### src/rtl/rand_seg_display_if.sv
// rand_seg_display_if
//   Bundles the generator-facing and display-facing signals of rand_seg_display.
//   master : the display block (consumes q_in/freeze, drives everything else)
//   slave  : the environment (LFSR byte source, switch, display pins)
//   q_in[7:0]    LFSR output byte
//   freeze       raw slide switch (asynchronous to clock)
//   stp          stall request back to the LFSR
//   an[3:0]      anodes, active-low
//   seg[6:0]     cathodes, active-low, seg[0]=a .. seg[6]=g
//   dp           decimal point, active-low
//   sample_tick  one-cycle pulse per capture
interface rand_seg_display_if;
  logic [7:0] q_in;
  logic       freeze;
  logic       stp;
  logic [3:0] an;
  logic [6:0] seg;
  logic       dp;
  logic       sample_tick;

  modport master (
    input  q_in, freeze,
    output stp, an, seg, dp, sample_tick
  );

  modport slave (
    output q_in, freeze,
    input  stp, an, seg, dp, sample_tick
  );
endinterface

### src/rtl/rand_seg_display.sv
// rand_seg_display
//   Samples the LFSR byte every SAMPLE_DIV cycles and shows the current sample
//   (digits 1:0) and the previous sample (digits 3:2) as hex on a 4-digit
//   multiplexed common-anode display. A synchronized freeze switch holds the
//   sampling and stalls the generator.
//   clock : single clock, rising edge
//   rst   : synchronous, active-low reset
//   bus   : rand_seg_display_if.master (q_in, freeze in; stp, an, seg, dp,
//           sample_tick out; all outputs registered)
module rand_seg_display #(
  parameter int REFRESH_DIV = 100000,  // cycles per digit slot, >= 2
  parameter int BLANK       = 16,      // dark cycles at slot start, < REFRESH_DIV
  parameter int SAMPLE_DIV  = 50000000 // cycles between captures, >= 2
) (
  input logic                clock,
  input logic                rst,
  rand_seg_display_if.master bus
);

  localparam int RW = $clog2(REFRESH_DIV);
  localparam int SW = $clog2(SAMPLE_DIV);
  localparam logic [RW-1:0] R_LAST  = RW'(REFRESH_DIV - 1);
  localparam logic [RW-1:0] R_BLANK = RW'(BLANK);
  localparam logic [SW-1:0] S_LAST  = SW'(SAMPLE_DIV - 1);

  // Active-low hex decode, returned as {g,f,e,d,c,b,a}.
  function automatic logic [6:0] hex_decode(input logic [3:0] n);
    logic [6:0] s;
    case (n)
      4'h0: s = 7'h40;
      4'h1: s = 7'h79;
      4'h2: s = 7'h24;
      4'h3: s = 7'h30;
      4'h4: s = 7'h19;
      4'h5: s = 7'h12;
      4'h6: s = 7'h02;
      4'h7: s = 7'h78;
      4'h8: s = 7'h00;
      4'h9: s = 7'h10;
      4'hA: s = 7'h08;
      4'hB: s = 7'h03;
      4'hC: s = 7'h46;
      4'hD: s = 7'h21;
      4'hE: s = 7'h06;
      default: s = 7'h0E;
    endcase
    return s;
  endfunction

  logic          f1_q, f1_d;
  logic          fz_q, fz_d;
  logic          stp_q, stp_d;
  logic [SW-1:0] scnt_q, scnt_d;
  logic [RW-1:0] rcnt_q, rcnt_d;
  logic [1:0]    idx_q, idx_d;
  logic [7:0]    cur_q, cur_d;
  logic [7:0]    prev_q, prev_d;
  logic [3:0]    an_q, an_d;
  logic [6:0]    seg_q, seg_d;
  logic          dp_q, dp_d;
  logic          tick_q, tick_d;
  logic [3:0]    nibble;
  logic          lit;

  always_comb begin
    // Two-flop synchronizer; stp is one further register stage.
    f1_d  = bus.freeze;
    fz_d  = f1_q;
    stp_d = fz_q;

    // Sampling pauses entirely while frozen and resumes from the held count.
    scnt_d = scnt_q;
    cur_d  = cur_q;
    prev_d = prev_q;
    tick_d = 1'b0;
    if (!fz_q) begin
      if (scnt_q == S_LAST) begin
        scnt_d = '0;
        prev_d = cur_q;
        cur_d  = bus.q_in;
        tick_d = 1'b1;
      end else begin
        scnt_d = scnt_q + 1'b1;
      end
    end

    // Refresh keeps scanning regardless of freeze or captures.
    if (rcnt_q == R_LAST) begin
      rcnt_d = '0;
      idx_d  = idx_q + 2'd1;
    end else begin
      rcnt_d = rcnt_q + 1'b1;
      idx_d  = idx_q;
    end

    case (idx_q)
      2'd0:    nibble = cur_q[3:0];
      2'd1:    nibble = cur_q[7:4];
      2'd2:    nibble = prev_q[3:0];
      default: nibble = prev_q[7:4];
    endcase

    // Segments are not blanked; only the anodes are, which is enough to hide
    // the digit change at the slot boundary.
    lit   = (rcnt_q >= R_BLANK);
    seg_d = hex_decode(nibble);
    an_d  = lit ? ~(4'b0001 << idx_q) : 4'b1111;
    dp_d  = !((idx_q == 2'd0) && fz_q && lit);
  end

  always_ff @(posedge clock) begin
    if (!rst) begin
      f1_q   <= 1'b0;
      fz_q   <= 1'b0;
      stp_q  <= 1'b0;
      scnt_q <= '0;
      rcnt_q <= '0;
      idx_q  <= 2'd0;
      cur_q  <= 8'h00;
      prev_q <= 8'h00;
      an_q   <= 4'b1111;
      seg_q  <= 7'h7F;
      dp_q   <= 1'b1;
      tick_q <= 1'b0;
    end else begin
      f1_q   <= f1_d;
      fz_q   <= fz_d;
      stp_q  <= stp_d;
      scnt_q <= scnt_d;
      rcnt_q <= rcnt_d;
      idx_q  <= idx_d;
      cur_q  <= cur_d;
      prev_q <= prev_d;
      an_q   <= an_d;
      seg_q  <= seg_d;
      dp_q   <= dp_d;
      tick_q <= tick_d;
    end
  end

  assign bus.stp         = stp_q;
  assign bus.an          = an_q;
  assign bus.seg         = seg_q;
  assign bus.dp          = dp_q;
  assign bus.sample_tick = tick_q;

endmodule

### src/flat_wrapper.sv
// flat-port wrapper written by rule: the top's interface ports become plain ports
module rand_seg_display_flat 
#(
  parameter int REFRESH_DIV = 100000,                                
  parameter int BLANK       = 16,                                                 
  parameter int SAMPLE_DIV  = 50000000                                 
)
  (clock, rst, bus_q_in, bus_freeze, bus_stp, bus_an, bus_seg, bus_dp, bus_sample_tick);
  rand_seg_display_if bus_i ();
  input logic clock;
  input logic rst;
  input wire logic [$bits(bus_i.q_in)-1:0] bus_q_in;
  input wire logic [$bits(bus_i.freeze)-1:0] bus_freeze;
  output wire logic [$bits(bus_i.stp)-1:0] bus_stp;
  output wire logic [$bits(bus_i.an)-1:0] bus_an;
  output wire logic [$bits(bus_i.seg)-1:0] bus_seg;
  output wire logic [$bits(bus_i.dp)-1:0] bus_dp;
  output wire logic [$bits(bus_i.sample_tick)-1:0] bus_sample_tick;
  assign bus_i.q_in = bus_q_in;
  assign bus_i.freeze = bus_freeze;
  assign bus_stp = bus_i.stp;
  assign bus_an = bus_i.an;
  assign bus_seg = bus_i.seg;
  assign bus_dp = bus_i.dp;
  assign bus_sample_tick = bus_i.sample_tick;
  rand_seg_display #(.REFRESH_DIV(REFRESH_DIV), .BLANK(BLANK), .SAMPLE_DIV(SAMPLE_DIV)) u_core (.clock(clock), .rst(rst), .bus(bus_i));
endmodule
### config.mk
export PLATFORM = ihp-sg13g2
export DESIGN_NAME = rand_seg_display_flat
export DESIGN_NICKNAME = d
export VERILOG_FILES = /design/src/rtl/rand_seg_display_if.sv /design/src/rtl/rand_seg_display.sv /design/src/flat_wrapper.sv
export SDC_FILE = /design/constraint.sdc
export NUM_CORES = 1
export LEC_CHECK = 0
export BUFFER_PORTS_ARGS = -buffer_cell sg13g2_buf_4
export CORE_ASPECT_RATIO = 0.5
export CORE_MARGIN = 18
export CORE_UTILIZATION = 54
export DETAILED_ROUTE_END_ITERATION = 8
export PLACE_DENSITY_LB_ADDON = 0.3
export SETUP_SLACK_MARGIN = 0.15
export SYNTH_ARGS = -nofsm -noshare
export SYNTH_HDL_FRONTEND = slang
export SYNTH_SLANG_ARGS = --single-unit
### constraint.sdc
create_clock -name clock -period 1.2 [get_ports clock]
set_clock_uncertainty 0.15 [all_clocks]
set_input_delay 0.18 -clock clock [delete_from_list [all_inputs] [get_ports clock]]
set_output_delay 0.18 -clock clock [all_outputs]
set_load 0.03 [all_outputs]
==> flow_summary.json, run 1 <==
{
  "p_leak_nw": 249.9,
  "grt_start_max_net_pins": 17,
  "drive_above_1_share_pct": 31.33,
  "core-area_sq_um": 12880,
  "grt_pass1_wl_mm": 21.23,
  "clk_latency_ps": 300,
  "vias": 3466,
  "hold_violations": 0,
  "critPathMaxStageDelay_ps": 220,
  "grt_util_all_layers_pct": 7.921,
  "cp.arrival_ps": 1440,
  "critPathKind": "reg2reg",
  "syn_inst": 380,
  "fin_hold_ws_ps": 19.19,
  "failed_checks": "fanout limit, setup timing",
  "crit_top_cell": "and4_1",
  "start_kind": "flip-flop",
  "drc": 0,
  "drt_wl_total_mm": 14.32,
  "fmax_ghz": 0.6999,
  "antenna_found_initial": 0,
  "vias_per_cell": 5.349,
  "hold_path.startpoint": "rst",
  "portBuffers": 24,
  "postRouteAntennaNets": 0,
  "min_period_over_period_pct": 119.1,
  "seqPwrFrac_pct": 52.0,
  "dp_hpwl_mm": 8.241,
  "r2r_cells": 7,
  "power-per-cell-area_nw_per_um2": 649.9,
  "r2r_slack_ps": -230,
  "drt_iter0_markers": 251,
  "first_pass_iters": 4,
  "drt-metal2-wl_mm": 8.464,
  "grt_overflow": 0,
  "worst_pin_slew_ps": 239.3,
  "drv_slew": 0,
  "tns_ps": -5825,
  "clockPowerShare_pct": 44.7,
  "wl_metal4_microns": 691,
  "highest_layer": "Metal4",
  "taps": 0,
  "placed_cell_area_sq_um": 8733,
  "cts_root_buf": "buf_8",
  "synth-seq-area-share_pct": 52.85,
  "fin_nets": 646,
  "cap_viol_max_count": 0,
  "rows": 21,
  "fin_cells": 648,
  "syn_area_per_cell_sq_um": 18.78,
  "crit_chain": "and4_1, and4_2, and4_1, buf_8, buf_2, nand2b_1, a21oi_2",
  "numCtsBuffers": 17,
  "die_w_microns": 198.6,
  "min_to": "u_core.bus.seg[6]$_SDFF_PN1_",
  "fill_cells": 459,
  "dieHeight_microns": 117.3,
  "clockBufferDepth": 2,
  "cts_tree": "built",
  "p_int_mw": 5.697,
  "rr_startpoint": "u_core.scnt_q[6]$_SDFFE_PN0N_",
  "end_kind": "flip-flop",
  "final.min_clock_period_ps": 1429,
  "synth_flop_cell": "dfrbpq_1",
  "grt_pass1_vias": 3381,
  "ys_warn_count": 1,
  "power_frac_comb_pct": 3.3,
  "worst_slack_ps": -228.7,
  "cp.required_ps": 1210,
  "ys_types": 38,
  "rsz0062_at_grt": "yes",
  "hold_path_class": "in2reg",
  "status": "finished, violations left",
  "peakVddDrop_mv": 24.48,
  "wl_per_cell_microns": 22.10,
  "routabilityCongestion": 0.4387,
  "path_clk_slew_ps": 30,
  "slew_headroom_pct": 90.46,
  "placed_cells": 564,
  "synth_area_sq_um": 7138,
  "path_max_fanout": 8,
  "setup_violations": 49,
  "final_area_sq_um": 10360,
  "metal3_length_mm": 5.167,
  "ys_ff_latch": 77,
  "clock_sinks": 77,
  "dp_slack_ps": -171.5,
  "die_area_sq_um": 23290,
  "r2r-end": "u_core.prev_q[7]$_SDFFE_PN0P_",
  "power.switching_mw": 1.035,
  "swShare_pct": 15.37,
  "hold_depth": 3,
  "io_pins": 25,
  "antenna_cells": 0,
  "start_util_pct": 55.42,
  "area_growth_pct": 45.12,
  "fanout_violations": 1,
  "ctsHtreeMaxLevel": 4,
  "slowest_stage": "and4_2"
}
==> power by group through the flow <==
stage / logic (mW) / clock network, mW / registers [mW]
after floorplan: 0.0805 / 0 / 3.54
after global placement: 0.157 / 0 / 3.53
after detailed placement: 0.159 / 0 / 3.53
after CTS: 0.203 / 3.03 / 3.50
after global routing: 0.240 / 3.19 / 3.50
final: 0.222 / 3.01 / 3.50
==> metrics by stage <==
stage               utilization (%)  total power [mW]
finish                        80.43             6.732
global route                  80.43             6.928
CTS                           79.32             6.734
detailed placement            67.81             3.688
global placement              67.81             3.685
floorplan                         -             3.620
==> metal layers <==
layer / vias up / track usage, %
Metal1: 1809 / -
Metal2: 1553 / 22.29
Metal3: 104 / 10.44
Metal4: 0 / 0.4228
Metal5: - / 0
==> cells in the final DEF (no fill, tap or decap), drive strengths merged <==
| cell type | netlist | final |
|---|---|---|
| nand2 | 42 | 42 |
| mux2 | 2 | 2 |
| xnor2 | 20 | 20 |
| nor4 | 6 | 6 |
| or2 | 1 | 1 |
| mux4 | 4 | 4 |
| nand3 | 21 | 21 |
| nand2b | 21 | 21 |
| nor2 | 42 | 42 |
| nand4 | 18 | 18 |
| o21ai | 8 | 8 |
| inv | 10 | 13 |
| dlygate4sd3 | 0 | 10 |
| nand3b | 4 | 4 |
| or4 | 1 | 1 |
| and4 | 8 | 8 |
| nor2b | 8 | 8 |
| a22oi | 2 | 2 |
| a21oi | 26 | 26 |
| and3 | 4 | 4 |
| nor3 | 9 | 9 |
| and2 | 9 | 9 |
| xor2 | 16 | 16 |
| buf | 18 | 197 |
| tiehi | 1 | 77 |
| dfrbpq | 77 | 77 |
| or3 | 2 | 2 |
==> critical path: cells and delay by family, from the launching register on <==
| family | cells | cell delay [ps] |
|---|---|---|
| compound gates | 1 | 80 |
| flops | 1 | 190 |
| simple gates | 4 | 680 |
| buf+inv | 2 | 190 |
==> worst max-delay path by stage <==
stage	to	cells after the start	slack (ps)	from
floorplan	u_core.cur_q[5]$_SDFFE_PN0P_	7	-100	u_core.scnt_q[13]$_SDFFE_PN0N_
global placement	u_core.cur_q[0]$_SDFFE_PN0P_	7	-140	u_core.scnt_q[7]$_SDFFE_PN0N_
detailed placement	u_core.scnt_q[21]$_SDFFE_PN0N_	7	-170	u_core.scnt_q[6]$_SDFFE_PN0N_
CTS	u_core.prev_q[7]$_SDFFE_PN0P_	7	-170	u_core.scnt_q[4]$_SDFFE_PN0N_
global route	u_core.prev_q[7]$_SDFFE_PN0P_	7	-300	u_core.scnt_q[6]$_SDFFE_PN0N_
finish	u_core.prev_q[7]$_SDFFE_PN0P_	7	-230	u_core.scnt_q[6]$_SDFFE_PN0N_
==> synthesized netlist by cell type (2+ instances only) <==
| cell | n | share of area (%) |
|---|---|---|
| nor2b_1 | 7 | 0.89 |
| nand2_2 | 16 | 2.4 |
| xnor2_1 | 20 | 4.1 |
| nand3_1 | 21 | 2.7 |
| and3_1 | 3 | 0.53 |
| and4_1 | 7 | 1.4 |
| and2_1 | 9 | 1.1 |
| buf_8 | 2 | 0.66 |
| nand2b_1 | 20 | 2.5 |
| nand3b_1 | 4 | 0.71 |
| nor3_1 | 6 | 0.76 |
| nand2_1 | 26 | 2.6 |
| a21oi_2 | 17 | 3.5 |
| a21oi_1 | 9 | 1.1 |
| mux2_1 | 2 | 0.51 |
| o21ai_1 | 8 | 1.0 |
| buf_4 | 3 | 0.61 |
| nor4_1 | 4 | 0.61 |
| a22oi_1 | 2 | 0.30 |
| nand4_1 | 18 | 2.7 |
| xor2_1 | 16 | 3.3 |
| nor3_2 | 3 | 0.69 |
| or3_1 | 2 | 0.36 |
| inv_1 | 10 | 0.76 |
| mux4_1 | 4 | 2.1 |
| buf_2 | 2 | 0.25 |
| buf_16 | 3 | 1.9 |
| dfrbpq_1 | 77 | 53 |
| buf_1 | 8 | 0.81 |
| nor2_1 | 42 | 4.3 |
| nor4_2 | 2 | 0.61 |
==> what timing repair did <==
action,in CTS,in global routing
hold endpoints to repair,12,0
pin swaps,46,30
endpoints found under the setup margin,70,70
hold buffers,10,0
resized for setup,40,23
setup buffers,33,9
==> registers in the layout (all words and copies together), names as in the netlist <==
name,cells
u_core.idx_q,2
u_core.prev_q,8
u_core.rcnt_q,17
u_core.cur_q,8
u_core.bus.sample_tick,1
u_core.scnt_q,26
u_core.bus.stp,1
u_core.f1_q,1
u_core.fz_q,1
u_core.bus.an,4
u_core.bus.dp,1
u_core.bus.seg,7
==> kinds of logic (layout without fill, tap and decap cells) <==
logic type | Yosys count | count (layout) | synth area share (%)
muxes | 6 | 6 | 2.644
AOI/OAI and AO/OA | 36 | 36 | 5.922
and+or+nand+nor | 196 | 196 | 26.16
buffers and inverters | 28 | 220 | 5.008
DFF | 77 | 77 | 52.85
other | 1 | 77 | 0.1017
xor gates and xnor gates | 36 | 36 | 7.321
==> area by class of cell <==
cell class                 count  area (sq um)  area share (%)
clock buffer                  29         836.4           8.075
inverter                      10         56.25          0.5430
multi-input combinational    274          3213           31.02
timing repair buffer         178          1863           17.99
tie                           77         558.8           5.395
sequential                    77          3814           36.82
clock inverter                 3         16.33          0.1576
Note: power is estimated with default switching activity, not from simulation.
==> run 2, diff against run 1 <==
--- a/config.mk
+++ b/config.mk
@@ -8,7 +8,7 @@
 export BUFFER_PORTS_ARGS = -buffer_cell sg13g2_buf_4
 export CORE_ASPECT_RATIO = 0.5
 export CORE_MARGIN = 18
-export CORE_UTILIZATION = 54
+export CORE_UTILIZATION = 45
 export DETAILED_ROUTE_END_ITERATION = 8
 export PLACE_DENSITY_LB_ADDON = 0.3
 export SETUP_SLACK_MARGIN = 0.15
==> flow_summary.json, run 2 (same netlist as run 1, synthesis figures left out) <==
{
  "status": "finished, violations left",
  "rows": 23,
  "r2r-end": "u_core.cur_q[0]$_SDFFE_PN0P_",
  "crit_path_end": "u_core.cur_q[0]$_SDFFE_PN0P_",
  "dp_hpwl_mm": 8.340,
  "antenna_found_initial": 0,
  "drv_slew": 0,
  "critPathMaxStageDelay_ps": 210,
  "clock_sinks": 77,
  "slew_headroom_pct": 92.03,
  "cp.required_ps": 1220,
  "drc": 0,
  "drive_above_1_share_pct": 30.51,
  "crit_chain": "and4_2, and4_1, and4_1, buf_8, buf_16, nand2_2, a21oi_2",
  "numCtsBuffers": 17,
  "largest_reg_flops": 26,
  "worst_slack_ps": -151.2,
  "start_util_pct": 46.23,
  "cap_viol_max_count": 0,
  "final.min_clock_period_ps": 1351,
  "cp.arrival_ps": 1370,
  "cp-startpoint": "u_core.scnt_q[19]$_SDFFE_PN0N_",
  "cts_tree": "built",
  "drt_iter0_markers": 167,
  "wl_metal4_microns": 378,
  "fin_hold_ws_ps": 20.39,
  "grt_util_all_layers_pct": 6.550,
  "setup_violations": 37,
  "power.switching_mw": 1.016,
  "hold_path_class": "in2reg",
  "drt_wl_total_mm": 12.79,
  "die_area_sq_um": 26780,
  "routabilityCongestion": 0.4475,
  "fmax_ghz": 0.7401,
  "worst_pin_slew_ps": 199.9,
  "area_growth_pct": 48.55,
  "crit_buf_inv": 2,
  "grt_pass1_vias": 3315,
  "layout_common_cells": "buf_1 (126), tiehi (77), dfrbpq_1 (54)",
  "swShare_pct": 15.14,
  "regMostFlops": "u_core.scnt_q",
  "hold_depth": 3,
  "grt_start_max_net_pins": 17,
  "io_pins": 25,
  "power_frac_comb_pct": 3.4,
  "rsz0062_at_grt": "yes",
  "slowest_stage": "and4_2",
  "grt_pass1_wl_mm": 20.08,
  "clk_latency_ps": 300,
  "metal3_length_mm": 4.702,
  "power-per-cell-area_nw_per_um2": 633.4,
  "seqPwrFrac_pct": 52.1,
  "rr_startpoint": "u_core.scnt_q[19]$_SDFFE_PN0N_",
  "portBuffers": 24,
  "drt-metal2-wl_mm": 7.707,
  "first_pass_iters": 4,
  "vias": 3285,
  "grt_overflow": 0,
  "antenna_cells": 0,
  "end_kind": "flip-flop",
  "fin_nets": 661,
  "peakVddDrop_mv": 15.21,
  "r2r_cells": 7,
  "worstSetupPathDepth": 7,
  "taps": 0,
  "clockBufferDepth": 2,
  "dp_slack_ps": -114.5,
  "min_period_over_period_pct": 112.6,
  "start_kind": "flip-flop",
  "crit_top_cell": "and4_1",
  "fanout_violations": 1,
  "core-area_sq_um": 15440,
  "postRouteAntennaNets": 0,
  "wl_per_cell_microns": 19.32,
  "failed_checks": "fanout limit, setup timing",
  "critPathTopFamily": "simple AND/OR/NAND/NOR gates",
  "mostFrequentLayoutCell": "buf_1",
  "clockPowerShare_pct": 44.5,
  "path_clk_slew_ps": 30,
  "path_max_fanout": 8,
  "ctsHtreeMaxLevel": 4,
  "r2r_slack_ps": -150,
  "reg.largest.list": "u_core.scnt_q: 26 flops, u_core.rcnt_q: 17 flops",
  "p_leak_nw": 388.5,
  "critPathKind": "reg2reg",
  "dieHeight_microns": 125.1,
  "cts_root_buf": "buf_8",
  "p_int_mw": 5.699,
  "die_w_microns": 214.1,
  "hold_violations": 0,
  "vias_per_cell": 4.962,
  "highest_layer": "Metal4"
}
[run 2: stage by stage]
step	cell area (sq um)	cells	setup TNS [ps]	power, mW	util, %
floorplan	7887	456	-1765	3.620	-
global placement	8707	562	-2706	3.687	56.39
detailed placement	8707	562	-3248	3.690	56.39
CTS	10080	629	-3074	6.726	65.30
global route	10600	662	-7127	6.902	68.67
finish	10600	662	-3663	6.716	68.67
[run 2: power by group through the flow]
stage	logic, mW	clock network (mW)	registers [mW]
2_1_floorplan	0.0805	0	3.54
3_3_place_gp	0.161	0	3.53
3_5_place_dp	0.162	0	3.53
4_1_cts	0.191	3.04	3.50
5_1_grt	0.253	3.15	3.50
6_report	0.228	2.99	3.50
[run 2: final cells by class]
| type | count | area [sq um] |
|---|---|---|
| clock buffers | 28 | 829.2 |
| clock inverters | 3 | 16.33 |
| fillers | 702 | 4837 |
| inverters | 10 | 56.25 |
| multi-input cells | 274 | 3233 |
| flip-flops and latches | 77 | 3814 |
| tie cells | 77 | 558.8 |
| repair buffers | 193 | 2096 |
[run 2: how the worst min path moves through the flow]
stage	start	endpoint	slack (ps)
after global placement	u_core.f1_q$_SDFF_PN0_	u_core.fz_q$_SDFF_PN0_	100
final	rst	u_core.bus.seg[3]$_SDFF_PN1_	20
after detailed placement	u_core.f1_q$_SDFF_PN0_	u_core.fz_q$_SDFF_PN0_	110
after global routing	rst	u_core.bus.an[0]$_SDFF_PN1_	40
after floorplan	u_core.f1_q$_SDFF_PN0_	u_core.fz_q$_SDFF_PN0_	100
after CTS	rst	u_core.bus.an[1]$_SDFF_PN1_	20
[run 2: what timing repair did]
| action | in CTS | in global routing |
|---|---|---|
| setup buffers | 27 | 33 |
| endpoints found under the setup margin | 70 | 71 |
| endpoints found under the hold margin | 9 | 0 |
| gates resized for setup | 40 | 44 |
| hold buffers | 9 | 0 |
| pin swaps | 53 | 36 |
[run 2: metal layers]
| layer | track usage [%] | vias up |
|---|---|---|
| Metal1 | - | 1838 |
| Metal2 | 17.84 | 1382 |
| Metal3 | 9.305 | 65 |
| Metal4 | 0.03338 | 0 |
| Metal5 | 0 | - |
[run 2: worst register-to-register path, stage delays in order (launching register included)]
cell	delay (ps)
dfrbpq_1	180
and4_2	210
and4_1	160
and4_1	190
buf_8	110
buf_16	80
nand2_2	60
a21oi_2	80
==> run 3, diff against run 2 <==
--- a/config.mk
+++ b/config.mk
@@ -10,8 +10,9 @@
 export CORE_MARGIN = 18
 export CORE_UTILIZATION = 45
 export DETAILED_ROUTE_END_ITERATION = 8
+export HOLD_SLACK_MARGIN = 0.05
 export PLACE_DENSITY_LB_ADDON = 0.3
-export SETUP_SLACK_MARGIN = 0.15
+export SETUP_SLACK_MARGIN = 0.1
 export SYNTH_ARGS = -nofsm -noshare
 export SYNTH_HDL_FRONTEND = slang
 export SYNTH_SLANG_ARGS = --single-unit
==> flow_summary.json, run 3 (same netlist as run 1, synthesis figures left out) <==
{
  "status": "finished, violations left",
  "p_leak_nw": 383.0,
  "path_clk_slew_ps": 30,
  "regMostFlops": "u_core.scnt_q",
  "antenna_found_initial": 0,
  "numCtsBuffers": 17,
  "peakVddDrop_mv": 10.90,
  "seqCellArea_sq_um": 3818,
  "grt_start_max_net_pins": 17,
  "first_pass_iters": 4,
  "r2r_cells": 8,
  "die_area_sq_um": 26780,
  "core-area_sq_um": 15440,
  "ctsHtreeMaxLevel": 4,
  "cap_viol_max_count": 0,
  "fin_util_pct": 69.25,
  "antenna_cells": 0,
  "r2r_slack_ps": -210,
  "layout_common_cells": "buf_1 (116), tiehi (77), dfrbpq_1 (52)",
  "fanout_violations": 1,
  "rsz0062_at_grt": "yes",
  "grt_overflow": 0,
  "cts_root_buf": "buf_8",
  "drt_wl_total_mm": 12.91,
  "multi_input_area_sq_um": 3250,
  "start_kind": "flip-flop",
  "die_w_microns": 214.1,
  "fmax_ghz": 0.7107,
  "drc": 0,
  "hold_violations": 0,
  "area_growth_pct": 49.80,
  "cp.arrival_ps": 1430,
  "drt_iter0_markers": 135,
  "path_max_fanout": 7,
  "fill_cells": 709,
  "r2r-end": "u_core.scnt_q[12]$_SDFFE_PN0N_",
  "setup_violations": 40,
  "cts_tree": "built",
  "power-per-cell-area_nw_per_um2": 628.6,
  "rr_startpoint": "u_core.scnt_q[7]$_SDFFE_PN0N_",
  "slew_headroom_pct": 92.37,
  "worst_slack_ps": -207.0,
  "grt_util_all_layers_pct": 6.670,
  "wl_per_cell_microns": 19.59,
  "failed_checks": "fanout limit, setup timing",
  "mostFrequentLayoutCell": "buf_1",
  "fin_nets": 657,
  "largest_reg_flops": 26,
  "critPathKind": "reg2reg",
  "hold_path_class": "reg2reg",
  "grt_pass1_wl_mm": 20.56,
  "hold_depth": 1,
  "rows": 23,
  "taps": 0,
  "end_kind": "flip-flop",
  "clock_sinks": 77,
  "postRouteAntennaNets": 0,
  "grt_pass1_vias": 3419,
  "vias_per_cell": 5.006,
  "vias": 3299,
  "cp-startpoint": "u_core.scnt_q[7]$_SDFFE_PN0N_",
  "clk_latency_ps": 300,
  "dp_hpwl_mm": 8.599,
  "min_period_over_period_pct": 117.3,
  "start_util_pct": 46.23,
  "drv_slew": 0,
  "fin_hold_ws_ps": 110.9,
  "routabilityCongestion": 0.4355,
  "io_pins": 25,
  "cp.required_ps": 1230,
  "crit_path_end": "u_core.scnt_q[12]$_SDFFE_PN0N_",
  "portBuffers": 24,
  "final.min_clock_period_ps": 1407,
  "dp_slack_ps": -193.0,
  "worst_pin_slew_ps": 191.3,
  "drive_above_1_share_pct": 32.17,
  "reg.largest.list": "u_core.scnt_q: 26 flops, u_core.rcnt_q: 17 flops",
  "dieHeight_microns": 125.1,
  "clockBufferDepth": 2
}
run 3: how the worst min path moves through the flow:
stage	start	endpoint	slack (ps)
after floorplan	u_core.f1_q$_SDFF_PN0_	u_core.fz_q$_SDFF_PN0_	100
after global placement	u_core.f1_q$_SDFF_PN0_	u_core.fz_q$_SDFF_PN0_	100
after detailed placement	u_core.f1_q$_SDFF_PN0_	u_core.fz_q$_SDFF_PN0_	100
after CTS	rst	u_core.rcnt_q[3]$_SDFF_PP0_	50
after global routing	u_core.f1_q$_SDFF_PN0_	u_core.fz_q$_SDFF_PN0_	120
final	u_core.f1_q$_SDFF_PN0_	u_core.fz_q$_SDFF_PN0_	110
run 3: cell type report:
cell class	instances	share of cell area, %
clock inverter	3	0.1527
multi-input combinational	274	30.39
inverter	10	0.5430
sequential	77	35.70
clock buffer	29	7.823
tie	77	5.227
timing repair buffer	189	20.16
run 3: metal layers:
| metal | wire (microns) | global-route usage, % | up-vias |
|---|---|---|---|
| Metal5 | 0 | 0 | - |
| Metal2 | 7814 | 17.61 | 1433 |
| Metal1 | - | - | 1834 |
| Metal4 | 173 | 0 | 0 |
| Metal3 | 4925 | 9.940 | 32 |
run 3: report_power, final:
group	switching, mW	internal (mW)	total, mW
Sequential	0.0109	3.49	3.50
Clock	0.888	2.11	3.00
Combinational	0.121	0.101	0.222
Total	1.02	5.70	6.72
run 3: critical path: stages (launching register included):
cell and delay, ps:
dfrbpq_2 180, or4_1 220, nor4_2 140, buf_1 110, buf_1 70, nand4_1 130, buf_4 130, a22oi_1 80
a21oi_1 80
run 3: what timing repair did:
action / in CTS / in global routing
hold buffers: 12 / 1
endpoints found under the hold margin: 17 / 16
setup buffers: 31 / 16
gates resized for setup: 35 / 50
pin swaps: 45 / 43
endpoints found under the setup margin: 64 / 72
run 3: per-stage QoR:
step / cells / setup TNS, ps / total power [mW] / cell area [sq um]
after floorplan: 456 / -1690 / 3.620 / 7880
after global placement: 567 / -4807 / 3.696 / 8820
after detailed placement: 567 / -5281 / 3.701 / 8820
after CTS: 642 / -5101 / 6.759 / 10260
after global routing: 659 / -9415 / 6.916 / 10690
final: 659 / -5849 / 6.722 / 10690
